**src/rtl/coreuart_apb_regif.sv**
```systemverilog
// APB3 slave register front-end for CoreUART: turns APB transfers into single-cycle
// active-low core strobes, holds baud/format configuration and raises a maskable interrupt.
module coreuart_apb_regif #(
    parameter int APB_DWIDTH        = 32,
    parameter int FIXEDMODE         = 0,
    parameter int BAUD_VALUE        = 1,
    parameter int PRG_BIT8          = 1,
    parameter int PRG_PARITY        = 0,
    parameter int BAUD_VAL_FRCTN_EN = 0
) (
    input  logic                  CLK,
    input  logic                  aresetn,
    input  logic                  PSEL,
    input  logic                  PENABLE,
    input  logic                  PWRITE,
    input  logic [4:0]            PADDR,
    input  logic [APB_DWIDTH-1:0] PWDATA,
    output logic [APB_DWIDTH-1:0] PRDATA,
    output logic                  PREADY,
    output logic                  PSLVERR,
    output logic                  INTR,
    output logic                  CSN,
    output logic                  WEN,
    output logic                  OEN,
    output logic [7:0]            DATA_IN,
    output logic [12:0]           BAUD_VAL,
    output logic [2:0]            BAUD_VAL_FRACTION,
    output logic                  BIT8,
    output logic                  PARITY_EN,
    output logic                  ODD_N_EVEN,
    input  logic [7:0]            DATA_OUT,
    input  logic                  TXRDY,
    input  logic                  RXRDY,
    input  logic                  PARITY_ERR,
    input  logic                  OVERFLOW,
    input  logic                  FRAMING_ERR
);

    localparam logic [4:0] ADDR_TXDATA = 5'h00;
    localparam logic [4:0] ADDR_RXDATA = 5'h04;
    localparam logic [4:0] ADDR_CTRL1  = 5'h08;
    localparam logic [4:0] ADDR_CTRL2  = 5'h0C;
    localparam logic [4:0] ADDR_STATUS = 5'h10;
    localparam logic [4:0] ADDR_CTRL3  = 5'h14;
    localparam logic [4:0] ADDR_IEN    = 5'h18;

    localparam logic        FIXED     = (FIXEDMODE != 0);
    localparam logic        FRAC_WR   = !FIXED && (BAUD_VAL_FRCTN_EN != 0);
    localparam logic [12:0] FIX_BAUD  = 13'(BAUD_VALUE);
    localparam logic [7:0]  FIX_CTRL2 = {FIX_BAUD[12:8], (PRG_PARITY == 2),
                                         (PRG_PARITY != 0), (PRG_BIT8 != 0)};

    typedef enum logic [1:0] {IDLE, ACC1, ACC2} state_t;

    state_t      state_q, state_d;
    logic [4:0]  addr_q, addr_d;
    logic        write_q, write_d;
    logic [7:0]  wdata_q, wdata_d;
    logic [7:0]  prdata_q, prdata_d;
    logic        pready_q, pready_d;
    logic        pslverr_q, pslverr_d;
    logic        intr_q, intr_d;
    logic        csn_q, csn_d, wen_q, wen_d, oen_q, oen_d;
    logic [7:0]  data_in_q, data_in_d;
    logic [7:0]  ctrl1_q, ctrl1_d, ctrl2_q, ctrl2_d;
    logic [2:0]  frac_q, frac_d, ien_q, ien_d;

    logic [7:0]  ctrl1_eff, ctrl2_eff, rd_byte;
    logic [2:0]  frac_eff;
    logic        unused_pwdata;

    assign ctrl1_eff     = FIXED ? FIX_BAUD[7:0] : ctrl1_q;
    assign ctrl2_eff     = FIXED ? FIX_CTRL2 : ctrl2_q;
    assign frac_eff      = FRAC_WR ? frac_q : 3'd0;
    assign unused_pwdata = ^PWDATA;

    // Read data for zero-wait registers is taken from the setup-phase address.
    always_comb begin
        rd_byte = 8'h00;
        case (PADDR)
            ADDR_STATUS: rd_byte = {3'b000, FRAMING_ERR, OVERFLOW, PARITY_ERR, RXRDY, TXRDY};
            ADDR_CTRL1:  rd_byte = ctrl1_eff;
            ADDR_CTRL2:  rd_byte = ctrl2_eff;
            ADDR_CTRL3:  rd_byte = {5'b00000, frac_eff};
            ADDR_IEN:    rd_byte = {5'b00000, ien_q};
            default:     rd_byte = 8'h00;
        endcase
    end

    always_comb begin
        // NOTE: every _d gets a default before the case so no path can infer a latch.
        state_d   = state_q;
        addr_d    = addr_q;
        write_d   = write_q;
        wdata_d   = wdata_q;
        prdata_d  = prdata_q;
        pready_d  = 1'b1;
        pslverr_d = 1'b0;
        csn_d     = 1'b1;
        wen_d     = 1'b1;
        oen_d     = 1'b1;
        data_in_d = data_in_q;
        ctrl1_d   = ctrl1_q;
        ctrl2_d   = ctrl2_q;
        frac_d    = frac_q;
        ien_d     = ien_q;
        intr_d    = (TXRDY & ien_q[0]) | (RXRDY & ien_q[1])
                  | ((PARITY_ERR | OVERFLOW | FRAMING_ERR) & ien_q[2]);

        unique case (state_q)
            IDLE: begin
                if (PSEL && !PENABLE) begin
                    state_d  = ACC1;
                    addr_d   = PADDR;
                    write_d  = PWRITE;
                    wdata_d  = PWDATA[7:0];
                    prdata_d = PWRITE ? 8'h00 : rd_byte;
                    if (PWRITE && PADDR == ADDR_TXDATA) begin
                        if (TXRDY) begin
                            csn_d     = 1'b0;
                            wen_d     = 1'b0;
                            data_in_d = PWDATA[7:0];
                        end else begin
                            pslverr_d = 1'b1;
                        end
                    end else if (!PWRITE && PADDR == ADDR_RXDATA) begin
                        // Strobe even when RXRDY=0: the read clears the core's sticky errors.
                        csn_d     = 1'b0;
                        oen_d     = 1'b0;
                        pready_d  = 1'b0;
                        pslverr_d = !RXRDY;
                    end
                end
            end
            ACC1: begin
                state_d = IDLE;
                if (PSEL && !write_q && addr_q == ADDR_RXDATA) begin
                    state_d   = ACC2;
                    prdata_d  = DATA_OUT;
                    pslverr_d = pslverr_q;
                end else if (PSEL && write_q) begin
                    case (addr_q)
                        ADDR_CTRL1: if (!FIXED) ctrl1_d = wdata_q;
                        ADDR_CTRL2: if (!FIXED) ctrl2_d = wdata_q;
                        ADDR_CTRL3: if (FRAC_WR) frac_d = wdata_q[2:0];
                        ADDR_IEN:   ien_d = wdata_q[2:0];
                        default:    ;
                    endcase
                end
            end
            ACC2:    state_d = IDLE;
            default: state_d = IDLE;
        endcase
    end

    // NOTE: sequential state uses non-blocking assignments only, so every flop samples pre-edge values.
    always_ff @(posedge CLK or negedge aresetn) begin
        if (!aresetn) begin
            state_q   <= IDLE;
            addr_q    <= 5'h00;
            write_q   <= 1'b0;
            wdata_q   <= 8'h00;
            prdata_q  <= 8'h00;
            pready_q  <= 1'b1;
            pslverr_q <= 1'b0;
            intr_q    <= 1'b0;
            csn_q     <= 1'b1;
            wen_q     <= 1'b1;
            oen_q     <= 1'b1;
            data_in_q <= 8'h00;
            ctrl1_q   <= 8'h01;
            ctrl2_q   <= 8'h01;
            frac_q    <= 3'd0;
            ien_q     <= 3'd0;
        end else begin
            state_q   <= state_d;
            addr_q    <= addr_d;
            write_q   <= write_d;
            wdata_q   <= wdata_d;
            prdata_q  <= prdata_d;
            pready_q  <= pready_d;
            pslverr_q <= pslverr_d;
            intr_q    <= intr_d;
            csn_q     <= csn_d;
            wen_q     <= wen_d;
            oen_q     <= oen_d;
            data_in_q <= data_in_d;
            ctrl1_q   <= ctrl1_d;
            ctrl2_q   <= ctrl2_d;
            frac_q    <= frac_d;
            ien_q     <= ien_d;
        end
    end

    assign PRDATA            = APB_DWIDTH'(prdata_q);
    assign PREADY            = pready_q;
    assign PSLVERR           = pslverr_q;
    assign INTR              = intr_q;
    assign CSN               = csn_q;
    assign WEN               = wen_q;
    assign OEN               = oen_q;
    assign DATA_IN           = data_in_q;
    assign BAUD_VAL          = {ctrl2_eff[7:3], ctrl1_eff};
    assign BAUD_VAL_FRACTION = frac_eff;
    assign ODD_N_EVEN        = ctrl2_eff[2];
    assign PARITY_EN         = ctrl2_eff[1];
    assign BIT8              = ctrl2_eff[0];

endmodule

```
**config.mk**
```make
export PLATFORM = asap7
export DESIGN_NAME = coreuart_apb_regif
export DESIGN_NICKNAME = d
export VERILOG_FILES = /design/src/rtl/coreuart_apb_regif.sv
export SDC_FILE = /design/constraint.sdc
export NUM_CORES = 1
export LEC_CHECK = 0
export BUFFER_PORTS_ARGS = -buffer_cell BUFx2_ASAP7_75t_R
export CORE_UTILIZATION = 50
export CORNER = BC
export CTS_CLUSTER_DIAMETER = 8
export DETAILED_ROUTE_END_ITERATION = 10
export HOLD_SLACK_MARGIN = 3.0
export PLACE_DENSITY = 0.79
export SETUP_SLACK_MARGIN = 20.0
export SYNTH_ARGS = -nofsm -noshare
export SYNTH_HDL_FRONTEND = slang
export SYNTH_SLANG_ARGS = --single-unit
```
**constraint.sdc**
```tcl
# times in ps, capacitances in fF
create_clock -name CLK -period 190 [get_ports CLK]
set_input_delay 19 -clock CLK [delete_from_list [all_inputs] [get_ports CLK]]
set_output_delay 19 -clock CLK [all_outputs]
set_load 5 [all_outputs]
```
=== Word-level counts from Yosys, hierarchy flattened ===
Index checks and enable logic that the tools add are counted.

* Equality and inequality tests: 13
* Mux-type cells: 24
* Bitwise gates (word level): 8
* Reductions and logical operators: 19

{| class="wikitable"
|+ Operators by type and width
! kind !! count
|-
| $pmux W8 S4 || 1
|-
| $mux W8 || 3
|-
| $eq A5 B4 Y1 const B || 4
|-
| $pmux W8 S2 || 1
|-
| $reduce_and A4 Y1 || 4
|-
| $eq A5 B5 Y1 const B || 3
|-
| $mux W1 || 15
|-
| $eq A5 B3 Y1 const B || 2
|-
| $logic_and A1 B1 Y1 || 6
|-
| $ne A2 B2 Y1 const B || 3
|-
| $logic_not A5 Y1 || 1
|-
| $logic_not A1 Y1 || 4
|-
| $mux W2 || 2
|-
| $or A1 B1 Y1 || 4
|-
| $pmux W2 S2 || 1
|-
| $and A1 B1 Y1 || 3
|-
| $reduce_and A3 Y1 || 1
|-
| $eq A2 B1 Y1 const B || 1
|-
| $logic_not A2 Y1 || 1
|-
| $pmux W1 S2 || 1
|-
| $reduce_and A2 Y1 || 1
|-
| $reduce_bool A2 Y1 || 1
|-
| $not A1 Y1 || 1
|}

* Bits in registers: 56
* Input port bits: 55
* Output and inout port bits: 65
* Logic and storage cells: 78

=== Longest topological paths before layout ===
Gate-level depths: netlist of run 1.

* Depth after elaboration: 6
* Gate-level depth with buffers: 7
* Gate-level depth less buffers: 6

=== Worst setup path after synthesis of run 1 ===
OpenSTA, ideal clock, no wires.

* Path kind: register -> register
* Start: register state_q[1]
* End: register data_in_q[0], in the netlist DATA_IN[0]
* Library setup time: 14.7 ps
* Data arrival time: 165.5 ps
* Required time: 175.3 ps
* Slack: 9.8 ps
* Stages on the path, launching flop included: 7
* Buffers on the path: 0
* Period minus slack after synthesis: 180.2 ps
* Path through: DFFASRHQNx1 > INVx1 > OR4x2 > INVx3 > AND5x2 > AND2x2 > AO21x2

* Cells in the longest elaborated chain, start to end: 2

{| class="wikitable"
|+ RTL lines
! element !! RTL line !! RTL
|-
| start, declared || 55 || <nowiki>state_t state_q, state_d;</nowiki>
|-
| start signal, assigned || 176 || <nowiki>state_q <= state_d;</nowiki>
|-
| $logic_not A2 Y1 || 110 || <nowiki>unique case (state_q)</nowiki>
|-
| $reduce_and A4 Y1 (no source line) || -- ||
|-
| end signal, assigned || 187 || <nowiki>data_in_q <= data_in_d;</nowiki>
|-
| end, declared || 64 || <nowiki>logic [7:0] data_in_q, data_in_d;</nowiki>
|}

No other way between the ends.
A chain may end at the register's enable or synchronous reset.

=== Final worst setup path of run 1 ===
* Start: register state_q[1]
* End: register data_in_q[2], in the netlist DATA_IN[2]

The elaborated chain is that of the path after synthesis.

==> results of run 1 <==
-- stage by stage --
stage	hold WS (ps)	instances	worst slack [ps]	utilization (%)	power, mW
3_5_place_dp	33.15	482	8.350	61.72	0.7323
3_3_place_gp	33.27	482	9.151	61.72	0.7288
2_1_floorplan	-6.792	380	14.82	-	0.6644
6_report	7.307	539	7.399	68.53	0.9961
4_1_cts	3.475	535	9.636	67.76	0.9910
5_1_grt	4.830	539	3.883	68.53	1.025
-- sequential cells by signal, summed over array words and instances (netlist names), 2 cells and up --
name	cells
ctrl1_eff	8
wdata_q	8
ctrl2_eff	8
ien_q	3
state_q	2
prdata_q	8
DATA_IN	8
addr_q	5
-- critical path, cell delays in order, from the launching register on --
cell and delay (ps):
DFFASRHQNx1 50, INVx1 8, OR4x2 38, INVx3 12
AND5x2 30, BUFx6f 19, INVx4 6, AO21x2 17
-- power by group through the flow --
stage	clock (mW)	sequential [mW]	combinational, mW
after floorplan	0	0.434	0.230
after global placement	0	0.437	0.292
after detailed placement	0	0.438	0.294
after CTS	0.244	0.427	0.319
after global routing	0.254	0.431	0.340
final	0.243	0.428	0.326
-- cells by family after synthesis --
logic type / after synthesis / synth area share (%)
flip-flops: 56 / 50.38
AND/OR/NAND/NOR: 80 / 17.89
AO/OA/AOI/OAI: 74 / 18.62
buffers and inverters: 87 / 12.91
other: 2 / 0.2076
-- Yosys cell counts, drive strengths merged, types with 5 or more instances --
master	number
DFFASRHQN	56
BUF	39
OA22	7
NAND2	20
AO21	33
AND3	8
AND2	16
AO221	5
INV	48
AND4	6
NOR2	19
OA21	25
-- per-layer routing --
| layer | share of wire (%) | track usage, % | vias up |
|---|---|---|---|
| M1 | - | - | 1211 |
| M3 | 48 | 17.41 | 252 |
| M5 | 5.1 | 3.136 | 0 |
| M2 | 33 | 18.84 | 1687 |
| M4 | 14 | 3.506 | 59 |
| M6 | 0 | 0 | 0 |
| M7 | 0 | 0 | - |
-- worst paths after layout --
check                                        from                       end  slack (ps)
min in group asynchronous                 aresetn  ctrl2_eff[0]$_DFFE_PN1P_           8
max reg2reg                state_q[1]$_DFFE_PN0P_    DATA_IN[2]$_DFFE_PN0P_           7
min                                     PWDATA[7]    wdata_q[7]$_DFFE_PN0P_           7
min reg2reg                   PSLVERR$_DFFE_PN0P_       PSLVERR$_DFFE_PN0P_          48
max in group asynchronous                 aresetn     addr_q[3]$_DFFE_PN0P_         129
max                        state_q[1]$_DFFE_PN0P_    DATA_IN[2]$_DFFE_PN0P_           7
-- final cells by class --
cell class | count | area [sq um] | area share, %
well taps | 66 | 1.925 | 3.454
clock buffers | 7 | 0.7727 | 1.387
tie cells | 83 | 3.630 | 6.515
repair inverters | 1 | 0.08748 | 0.1570
repair buffers | 122 | 9.783 | 17.56
clock inverters | 1 | 0.1021 | 0.1832
multi-input cells | 155 | 15.98 | 28.68
flip-flops and latches | 56 | 21.23 | 38.10
inverters | 48 | 2.216 | 3.977
-- repair_timing --
item                                   CTS  global route
cloned                                   4             0
setup buffers                            5             3
setup endpoints to repair               41            46
hold buffers                            36             1
gates resized for setup                 11             6
endpoints found under the hold margin   53             1
pin swaps                               16             7
==> qor.tcl, run 1 <==
set qor(finish.instance_area_sq_um) 55.72
set qor(min_path_cells) 4
set qor(detail_route.wirelength_microns) 882
set qor(timing.setup.critical_path_class) {register to register}
set qor(postSynthRegisterBits) 56
set qor(p_int_uw) 627.2
set qor(worst-slew-pin-transition_ps) 60.65
set qor(yosys.area.top_type) {DFFASRHQNx1}
set qor(fraction_of_final_layout_cells_sized_beyond_drive_strength_1_pct) 42.28
set qor(synth.avg_cell_area_sq_um) 0.1409
set qor(cts_root_buffer) {BUFx2}
set qor(grt_remaining_overflow) 0
set qor(grt_first_pass_wirelength_mm) 1.404
set qor(rows) 33
set qor(power.density_cell_area_nw_per_um2) 17880
set qor(hpwl_microns) 644.5
set qor(floorplan.die.height_microns) 11.18
set qor(power_frac_clock_pct) 24.4
set qor(rsz0062_at_grt) {yes}
set qor(viasPerCell) 5.954
set qor(run_status) {finished clean}
set qor(switchingPower_uw) 368.9
set qor(cts_max_level) 2
set qor(arrival_ps) 226
set qor(fill_count) 442
set qor(ys.warnings.count) 1
set qor(via_count_of_the_first_global_routing_pass) 3130
set qor(drc) 0
set qor(cp_max_fanout) 5
set qor(ant_nets) 0
set qor(power.share.sequential_pct) 42.9
set qor(clk-insertion-delay-late_ps) 44
set qor(timing.hold.worst.class) {input pin to register}
set qor(via_count) 3209
set qor(cts_sinks) 56
set qor(detailedRoute.firstIterationViolations) 105
set qor(clk_transition_reported_paths_ps) 38
set qor(timing.max_slew.rel_slack_pct) 81.05
set qor(route.detailed.wl_per_inst_microns) 1.636
set qor(die_area_sq_um) 125.0
set qor(top_level_ports) 120
set qor(synth_top_cell_area_share_pct) 50.38
set qor(worst_reg2reg_path_depth) 7
set qor(report.final.setup_viol) 0
set qor(asyncSetResetFlopFracSynth_pct) 100.0
set qor(numCtsBuffers) 5
set qor(worst_setup_path_end_kind) {register}
set qor(critical_path_rt_ps) 233
set qor(top_reg_cell_synth) {DFFASRHQNx1}
set qor(switching_part_of_the_total_power_pct) 37.03
set qor(final_hold_violations) 0
set qor(detail_route.wirelength.m2_microns) 288
set qor(globalplace.congestion) 0.6190
set qor(antenna_cells_inserted) 0
set qor(kind_of_start_point_of_the_critical_path) {register}
set qor(initial_utilization_pct) 51.82
set qor(fp.dieW_microns) 11.18
set qor(max-vdd-ir-drop_v) 0.004981
set qor(core-area_sq_um) 81.31
set qor(final.period_utilization_pct) 96.11
set qor(most_common_cell_after_layout_fill_and_taps_aside) {BUFx2}
set qor(power_leakage_nw) 28.32
set qor(synth.lib_cells_used.distinct) 33
set qor(number_of_nets_in_the_final_layout) 527
set qor(syn_area_sq_um) 42.14
set qor(drv_slew) 0
set qor(cts_tree) {done}
set qor(timing.clock.skew_ps) 5.056
set qor(share_comb_of_total_power_pct) 32.7
set qor(synth_cells) 299
set qor(placed_area_sq_um) 50.18
set qor(max_clock_freq_mhz) 5476
set qor(port_buffers) 68
set qor(max_cap_violations) 0
set qor(pin_count_of_the_biggest_net_entering_global_routing) 34
set qor(timing.final.crit_period_ps) 182.6
set qor(cts.path.max_buffers) 2
set qor(routed-wl-m3_microns) 422
set qor(sequential_element_share_of_the_synthesized_area_pct) 50.38
set qor(timing.setup.tns_ps) 0
set qor(groute.usage.overall_pct) 8.738
set qor(flow.area_growth_from_synthesis_pct) 32.25
set qor(layout_common_cells) {110 x BUFx2, 56 x DFFASRHQNx1, 56 x TIEHIx1}
set qor(m4WireLength_microns) 126
set qor(synth.area.top_cells) {DFFASRHQNx1 50%, OA21x2 6.1%, BUFx2 5.5%}
set qor(detail_route.first_pass.iterations) 4
No activity file was read; power rests on OpenSTA's default activity.
==> run 2: changes to the inputs <==
--- a/config.mk
+++ b/config.mk
@@ -6,12 +6,12 @@
 export NUM_CORES = 1
 export LEC_CHECK = 0
 export BUFFER_PORTS_ARGS = -buffer_cell BUFx2_ASAP7_75t_R
-export CORE_UTILIZATION = 50
+export CORE_UTILIZATION = 45
 export CORNER = BC
 export CTS_CLUSTER_DIAMETER = 8
 export DETAILED_ROUTE_END_ITERATION = 10
 export HOLD_SLACK_MARGIN = 3.0
-export PLACE_DENSITY = 0.79
+export PLACE_DENSITY = 0.73
 export SETUP_SLACK_MARGIN = 20.0
 export SYNTH_ARGS = -nofsm -noshare
 export SYNTH_HDL_FRONTEND = slang
==> run 2 against run 1 <==
Largest power group unchanged. Largest cell class unchanged. Die area is 9.1% higher. Clock power hardly changed. Sequential share of layout area is 0.38 points higher. Highest routed layer unchanged.
==> qor.tcl, run 2 (synthesis results as in run 1) <==
set qor(fin_total_pwr_uw) 994.7 ;# was 996.1 uW
set qor(max-vdd-ir-drop_v) 0.004799 ;# was 0.004981 V
set qor(timing.setup.tns_ps) 0 ;# unchanged
set qor(die_area_sq_um) 136.3 ;# was 125.0 sq um
set qor(switchingPower_uw) 369.0 ;# was 368.9 uW
set qor(path_buf_inv) 1 ;# was 4
set qor(cts_root_buffer) {BUFx2} ;# unchanged
set qor(clk-insertion-delay-late_ps) 44 ;# about the same
set qor(timing.clock.skew_ps) 5.440 ;# was 5.056 ps
set qor(worst_reg2reg_path_depth) 5 ;# was 7
set qor(fp.dieW_microns) 11.68 ;# was 11.18 microns
set qor(timing.final.crit_period_ps) 178.6 ;# was 182.6 ps
set qor(power.share.sequential_pct) 42.9 ;# about the same
set qor(detail_route.wirelength_microns) 918 ;# was 882 microns
set qor(worst_setup_path_end_kind) {register} ;# unchanged
set qor(pin_count_of_the_biggest_net_entering_global_routing) 24 ;# was 34
set qor(arrival_ps) 210 ;# was 226 ps
set qor(detailedRoute.firstIterationViolations) 101 ;# was 105
set qor(report.final.setup_viol) 0 ;# unchanged
set qor(switching_part_of_the_total_power_pct) 37.09 ;# was 37.03%
set qor(grt_first_pass_wirelength_mm) 1.448 ;# was 1.404 mm
set qor(kind_of_start_point_of_the_critical_path) {register} ;# unchanged
set qor(whs_ps) 6.250 ;# was 7.307 ps
set qor(ant_nets) 0 ;# unchanged
set qor(final_hold_violations) 0 ;# unchanged
set qor(timing.hold.worst.class) {input pin to async pin} ;# was input pin to register
set qor(max_stage_delay_ps) 48 ;# was 50 ps
set qor(fraction_of_final_layout_cells_sized_beyond_drive_strength_1_pct) 42.04 ;# was 42.28%
set qor(viasPerCell) 5.898 ;# was 5.954
set qor(share_comb_of_total_power_pct) 32.5 ;# was 32.7%
set qor(crit-reg2reg-launch) {addr_q[1]$_DFFE_PN0P_} ;# was state_q[1]$_DFFE_PN0P_
set qor(power_frac_clock_pct) 24.6 ;# was 24.4%
set qor(layout_common_cells) {110 x BUFx2, 56 x DFFASRHQNx1, 56 x TIEHIx1} ;# unchanged
set qor(critPathSlowestCell) {DFFASRHQNx1} ;# unchanged
set qor(crit_path_cell_trace) {AND3x1 > AND4x2 > AND3x2 > BUFx6f > OA21x2} ;# was INVx1 > OR4x2 > INVx3 > AND5x2 > BUFx6f > INVx4 > AO21x2
set qor(clk_transition_reported_paths_ps) 38 ;# about the same
set qor(rows) 35 ;# was 33
set qor(core-area_sq_um) 90.83 ;# was 81.31 sq um
set qor(flow.area_growth_from_synthesis_pct) 30.93 ;# was 32.25%
set qor(critPathTopFamily) {simple AND/OR/NAND/NOR gates} ;# unchanged
set qor(drv_slew) 0 ;# unchanged
set qor(globalplace.congestion) 0.5472 ;# was 0.6190
set qor(critical_path_rt_ps) 222 ;# was 233 ps
set qor(cts.path.max_buffers) 2 ;# unchanged
set qor(rsz0062_at_grt) {yes} ;# unchanged
set qor(route.detailed.wl_per_inst_microns) 1.697 ;# was 1.636 microns
set qor(cts_tree) {done} ;# unchanged
set qor(drc) 0 ;# unchanged
set qor(numCtsBuffers) 5 ;# unchanged
set qor(timing.reg2reg.setup_slack_ps) 11 ;# was 7 ps
set qor(power.density_cell_area_nw_per_um2) 18030 ;# was 17880 nW/um^2
set qor(detail_route.first_pass.iterations) 4 ;# unchanged
set qor(port_buffers) 68 ;# unchanged
set qor(groute.usage.overall_pct) 8.250 ;# was 8.738%
set qor(cts_max_level) 2 ;# unchanged
set qor(worst-slew-pin-transition_ps) 90.38 ;# was 60.65 ps
set qor(timing.setup.critical_path_class) {register to register} ;# unchanged
set qor(regToRegEndpoint) {ctrl1_eff[6]$_DFFE_PN0P_} ;# was DATA_IN[2]$_DFFE_PN0P_
set qor(grt_remaining_overflow) 0 ;# unchanged
set qor(number_of_nets_in_the_final_layout) 525 ;# was 527
set qor(via_count) 3191 ;# was 3209
set qor(timing.max_slew.rel_slack_pct) 71.76 ;# was 81.05%
set qor(most_common_cell_after_layout_fill_and_taps_aside) {BUFx2} ;# unchanged
set qor(run_status) {finished clean} ;# unchanged
set qor(post-place-ws_ps) 6.791 ;# was 8.350 ps
set qor(top_level_ports) 120 ;# unchanged
set qor(p_int_uw) 625.7 ;# was 627.2 uW
set qor(final.setup.worst_slack_ps) 11.41 ;# was 7.399 ps
set qor(floorplan.die.height_microns) 11.68 ;# was 11.18 microns
set qor(hpwl_microns) 664.2 ;# was 644.5 microns
set qor(antenna_cells_inserted) 0 ;# unchanged
set qor(max_clock_freq_mhz) 5599 ;# was 5476 MHz
set qor(max_cap_violations) 0 ;# unchanged
set qor(cp_max_fanout) 8 ;# was 5
set qor(via_count_of_the_first_global_routing_pass) 3091 ;# was 3130
set qor(cts_sinks) 56 ;# unchanged
set qor(final.period_utilization_pct) 93.99 ;# was 96.11%
set qor(initial_utilization_pct) 46.39 ;# was 51.82%
set qor(power_leakage_nw) 27.45 ;# was 28.32 nW
run 2: cell count changes in the layout (fill, tap and decap cells not counted), sizes merged:
| cell | before | now |
|---|---|---|
| BUF | 129 | 128 |
| INV | 50 | 49 |
run 2: timing repair:
item	in CTS	in global routing
cloned	3	0
endpoints found under the setup margin	43	46
setup buffers	5	1
pin swaps	17	1
gates resized for setup	10	1
hold buffers	35	2
hold endpoints to repair	54	2
run 2: final cells by class:
type	instances	area (sq um)
fill	475	35.66
clock inverter	1	0.1021
tap	70	2.041
timing repair buffer	121	9.462
multi-input combinational	155	15.73
inverter	48	2.202
clock buffer	7	0.7727
tie	83	3.630
sequential	56	21.23
run 2: how the worst max path moves through the flow:
stage | startpoint | end | slack (ps) | cells past startpoint
after global routing | state_q[0]$_DFFE_PN0P_ | prdata_q[3]$_DFFE_PN0P_ | 7 | 7
after global placement | state_q[0]$_DFFE_PN0P_ | prdata_q[3]$_DFFE_PN0P_ | 8 | 7
after CTS | state_q[0]$_DFFE_PN0P_ | prdata_q[3]$_DFFE_PN0P_ | 10 | 7
after detailed placement | state_q[0]$_DFFE_PN0P_ | prdata_q[3]$_DFFE_PN0P_ | 7 | 7
after floorplan | state_q[1]$_DFFE_PN0P_ | DATA_IN[0]$_DFFE_PN0P_ | 15 | 6
final | addr_q[1]$_DFFE_PN0P_ | ctrl1_eff[6]$_DFFE_PN0P_ | 11 | 5
run 2: layer usage:
layer | wire, microns | vias up | global-route usage, % | share of wire, %
M4 | 123 | 56 | 3.458 | 13
M5 | 47 | 0 | 2.847 | 5.1
M6 | 0 | 0 | 0 | 0
M3 | 427 | 267 | 16.31 | 47
M1 | - | 1207 | - | -
M7 | 0 | - | 0 | 0
M2 | 320 | 1661 | 17.87 | 35
run 2: through the flow:
step / cell area (sq um) / std cells / utilization, %
2_1_floorplan: 45.93 / 380 / -
3_3_place_gp: 50.39 / 487 / 55.47
3_5_place_dp: 50.39 / 487 / 55.47
4_1_cts: 54.92 / 538 / 60.47
5_1_grt: 55.17 / 541 / 60.74
6_report: 55.17 / 541 / 60.74
run 2: worst reg2reg max path, stage delays in order, from the launching register on:
cell and delay, ps:
DFFASRHQNx1 48, AND3x1 24, AND4x2 33, AND3x2 27, BUFx6f 17, OA21x2 18
run 2: power by group through the flow:
stage	logic, mW	registers [mW]	clock network [mW]
finish	0.323	0.427	0.244
global route	0.337	0.430	0.259
CTS	0.321	0.427	0.247
detailed placement	0.297	0.438	0
global placement	0.294	0.437	0
floorplan	0.230	0.434	0
==> run 3: changes to the inputs <==
==> constraint.sdc (replaced) <==
# times in ps, capacitances in fF
create_clock -name CLK -period 170 [get_ports CLK]
set_input_delay 8.5 -clock CLK [delete_from_list [all_inputs] [get_ports CLK]]
set_output_delay 8.5 -clock CLK [all_outputs]
set_load 5 [all_outputs]
==> run 3 against run 2 <==
The run now ends with setup timing unresolved. Utilization is 3.9 points higher. Wire length is 4.1% higher. Sequential cell count stayed put. Cell count is 6.1% higher. Global-route usage is 0.57 points higher. Largest power group unchanged. Register-to-register slack worse by 17 ps. Clock power is 18% higher. Sequential share of layout area is 2.3 points lower. Fmax is 1.6% higher. Non-clock buffer count is 33 higher. Sequential power is 13% higher.
==> qor.tcl, run 3 (synthesis results as in run 1) <==
set qor(run_status) {complete, but fails checks} ;# was finished clean
set qor(violations) {setup timing}
set qor(final_hold_violations) 0 ;# unchanged
set qor(max-vdd-ir-drop_v) 0.006960 ;# was 0.004799 V
set qor(timing.reg2reg.setup_slack_ps) -6 ;# was 11 ps
set qor(worst_reg2reg_path_depth) 5 ;# unchanged
set qor(detail_route.wirelength.m2_microns) 336 ;# was 320 microns
set qor(detail_route.wirelength_microns) 956 ;# was 918 microns
set qor(grt_remaining_overflow) 0 ;# unchanged
set qor(initial_utilization_pct) 46.39 ;# unchanged
set qor(critical_path_rt_ps) 201 ;# was 222 ps
set qor(regArea_sq_um) 21.23 ;# unchanged
set qor(die_area_sq_um) 136.3 ;# unchanged
set qor(timing.max_slew.rel_slack_pct) 70.80 ;# was 71.76%
set qor(cts_max_level) 2 ;# unchanged
set qor(worst_setup_path_end_kind) {register} ;# unchanged
set qor(timing.setup.tns_ps) -110.9 ;# was 0 ps
set qor(clk_transition_reported_paths_ps) 37 ;# was 38 ps
set qor(report.final.setup_viol) 30 ;# was 0
set qor(fraction_of_final_layout_cells_sized_beyond_drive_strength_1_pct) 47.02 ;# was 42.04%
set qor(final.period_utilization_pct) 103.4 ;# was 93.99%
set qor(worst_hold_path.endpoint) {PSLVERR$_DFFE_PN0P_}
set qor(worst-slew-pin-transition_ps) 93.42 ;# was 90.38 ps
set qor(core-area_sq_um) 90.83 ;# unchanged
set qor(fill_count) 517 ;# was 475
set qor(cts_root_buffer) {BUFx2} ;# unchanged
set qor(multi_input_area_sq_um) 16.40 ;# was 15.73 sq um
set qor(port_buffers) 68 ;# unchanged
set qor(power.density_cell_area_nw_per_um2) 19810 ;# was 18030 nW/um^2
set qor(flow.area_growth_from_synthesis_pct) 39.41 ;# was 30.93%
set qor(timing.hold.worst.class) {input pin to register} ;# was input pin to async pin
set qor(globalplace.congestion) 0.5800 ;# was 0.5472
set qor(power_leakage_nw) 30.37 ;# was 27.45 nW
set qor(layout_common_cells) {135 x BUFx2, 56 x DFFASRHQNx1, 56 x TIEHIx1} ;# was 110 x BUFx2, 56 x DFFASRHQNx1, 56 x TIEHIx1
set qor(numCtsBuffers) 5 ;# unchanged
set qor(cts_sinks) 56 ;# unchanged
set qor(fp.dieW_microns) 11.68 ;# unchanged
set qor(timing.final.crit_period_ps) 175.7 ;# was 178.6 ps
set qor(final_util_pct) 64.67 ;# was 60.74%
set qor(worst_hold_startpoint) {RXRDY}
set qor(timing.setup.critical_path_class) {register to register} ;# unchanged
set qor(number_of_nets_in_the_final_layout) 558 ;# was 525
set qor(clk-insertion-delay-late_ps) 46 ;# was 44 ps
set qor(fin_total_pwr_mw) 1.164 ;# was 994.7 uW
set qor(drv_slew) 0 ;# unchanged
set qor(kind_of_start_point_of_the_critical_path) {register} ;# unchanged
set qor(detailedRoute.firstIterationViolations) 61 ;# was 101
set qor(final.setup.worst_slack_ps) -5.712 ;# was 11.41 ps
set qor(viasPerCell) 5.779 ;# was 5.898
set qor(arrival_ps) 206 ;# was 210 ps
set qor(crit-reg2reg-launch) {addr_q[0]$_DFFE_PN0P_} ;# was addr_q[1]$_DFFE_PN0P_
set qor(max_clock_freq_mhz) 5691 ;# was 5599 MHz
set qor(hpwl_microns) 669.1 ;# was 664.2 microns
set qor(max_cap_violations) 0 ;# unchanged
set qor(via_count) 3317 ;# was 3191
set qor(min_path_cells) 5
set qor(route.detailed.wl_per_inst_microns) 1.666 ;# was 1.697 microns
set qor(ant_nets) 0 ;# unchanged
set qor(regToRegEndpoint) {ctrl2_eff[3]$_DFFE_PN0P_} ;# was ctrl1_eff[6]$_DFFE_PN0P_
set qor(timing.clock.skew_ps) 6.637 ;# was 5.440 ps
set qor(pin_count_of_the_biggest_net_entering_global_routing) 26 ;# was 24
set qor(cts.path.max_buffers) 2 ;# unchanged
set qor(grt_first_pass_wirelength_mm) 1.540 ;# was 1.448 mm
set qor(m4WireLength_microns) 123 ;# unchanged
set qor(rows) 35 ;# unchanged
set qor(finish.instance_area_sq_um) 58.74 ;# was 55.17 sq um
set qor(antenna_cells_inserted) 0 ;# unchanged
set qor(top_level_ports) 120 ;# unchanged
set qor(cp_max_fanout) 8 ;# unchanged
set qor(floorplan.die.height_microns) 11.68 ;# unchanged
set qor(drc) 0 ;# unchanged
set qor(via_count_of_the_first_global_routing_pass) 3240 ;# was 3091
set qor(cts_tree) {done} ;# unchanged
set qor(rsz0062_at_grt) {yes} ;# unchanged
set qor(routed-wl-m3_microns) 451 ;# was 427 microns
set qor(most_common_cell_after_layout_fill_and_taps_aside) {BUFx2} ;# unchanged
set qor(groute.usage.overall_pct) 8.817 ;# was 8.250%
set qor(post-place-ws_ps) -6.935 ;# was 6.791 ps
set qor(placed_area_sq_um) 51.42 ;# was 50.39 sq um
set qor(detail_route.first_pass.iterations) 4 ;# unchanged
run 3: changes by cell type in the layout (fill, tap and decap cells not counted), moves of 2 or more:
cell,before,now
BUFx2,110,135
BUFx3,9,15
NOR2x1,19,13
NOR2x2,0,6
AND2x2,16,14
AND2x4,0,2
AND3x2,2,0
AND3x4,0,2
BUFx12f,0,2
run 3: power by group:
group	internal, mW	switching, mW
clock	0.127	0.162
sequential	0.439	0.0430
combinational	0.172	0.222
total	0.737	0.426
run 3: how the worst max path moves through the flow:
stage | startpoint | end | slack [ps] | cells after the start
3_5_place_dp | state_q[1]$_DFFE_PN0P_ | prdata_q[3]$_DFFE_PN0P_ | -7 | 7
6_report | addr_q[0]$_DFFE_PN0P_ | ctrl2_eff[3]$_DFFE_PN0P_ | -6 | 5
3_3_place_gp | state_q[1]$_DFFE_PN0P_ | prdata_q[3]$_DFFE_PN0P_ | -4 | 7
2_1_floorplan | state_q[1]$_DFFE_PN0P_ | DATA_IN[0]$_DFFE_PN0P_ | -5 | 6
4_1_cts | addr_q[0]$_DFFE_PN0P_ | ctrl1_eff[0]$_DFFE_PN1P_ | -4 | 5
5_1_grt | addr_q[0]$_DFFE_PN0P_ | ctrl2_eff[7]$_DFFE_PN0P_ | -10 | 5
run 3: per-stage QoR:
step           hold slack [ps]  instances
2_1_floorplan           -17.29        380
3_3_place_gp             23.72        494
3_5_place_dp             23.80        494
4_1_cts                  3.274        572
5_1_grt                  3.572        574
6_report                 5.879        574
run 3: timing repair:
item | 4_1_cts | 5_1_grt
endpoints found under the setup margin | 51 | 53
setup buffers | 5 | 1
hold buffers | 61 | 1
resized for setup | 14 | 3
cloned | 4 | 0
hold endpoints to repair | 62 | 1
pin swaps | 17 | 6
run 3: final cells by class:
cell class	instances	area share, %
clock inverters	1	0.1737
well taps	70	3.475
multi-input cells	155	27.92
inverters	48	3.748
flip-flops and latches	56	36.14
clock buffers	7	1.415
repair buffers	154	20.95
tie cells	83	6.180
run 3: critical path, stage by stage, from the launching register on:
cell and delay, ps:
DFFASRHQNx1 49, AND3x1 22, AND4x2 34, AND3x4 24, BUFx6f 15, OA21x2 15
run 3: routing by layer:
| metal | track usage (%) | share of wire, % | vias to the layer above |
|---|---|---|---|
| M7 | 0 | 0 | - |
| M6 | 0 | 0 | 0 |
| M5 | 2.785 | 4.7 | 0 |
| M4 | 3.665 | 13 | 54 |
| M3 | 17.76 | 47 | 260 |
| M2 | 18.96 | 35 | 1730 |
| M1 | - | - | 1273 |
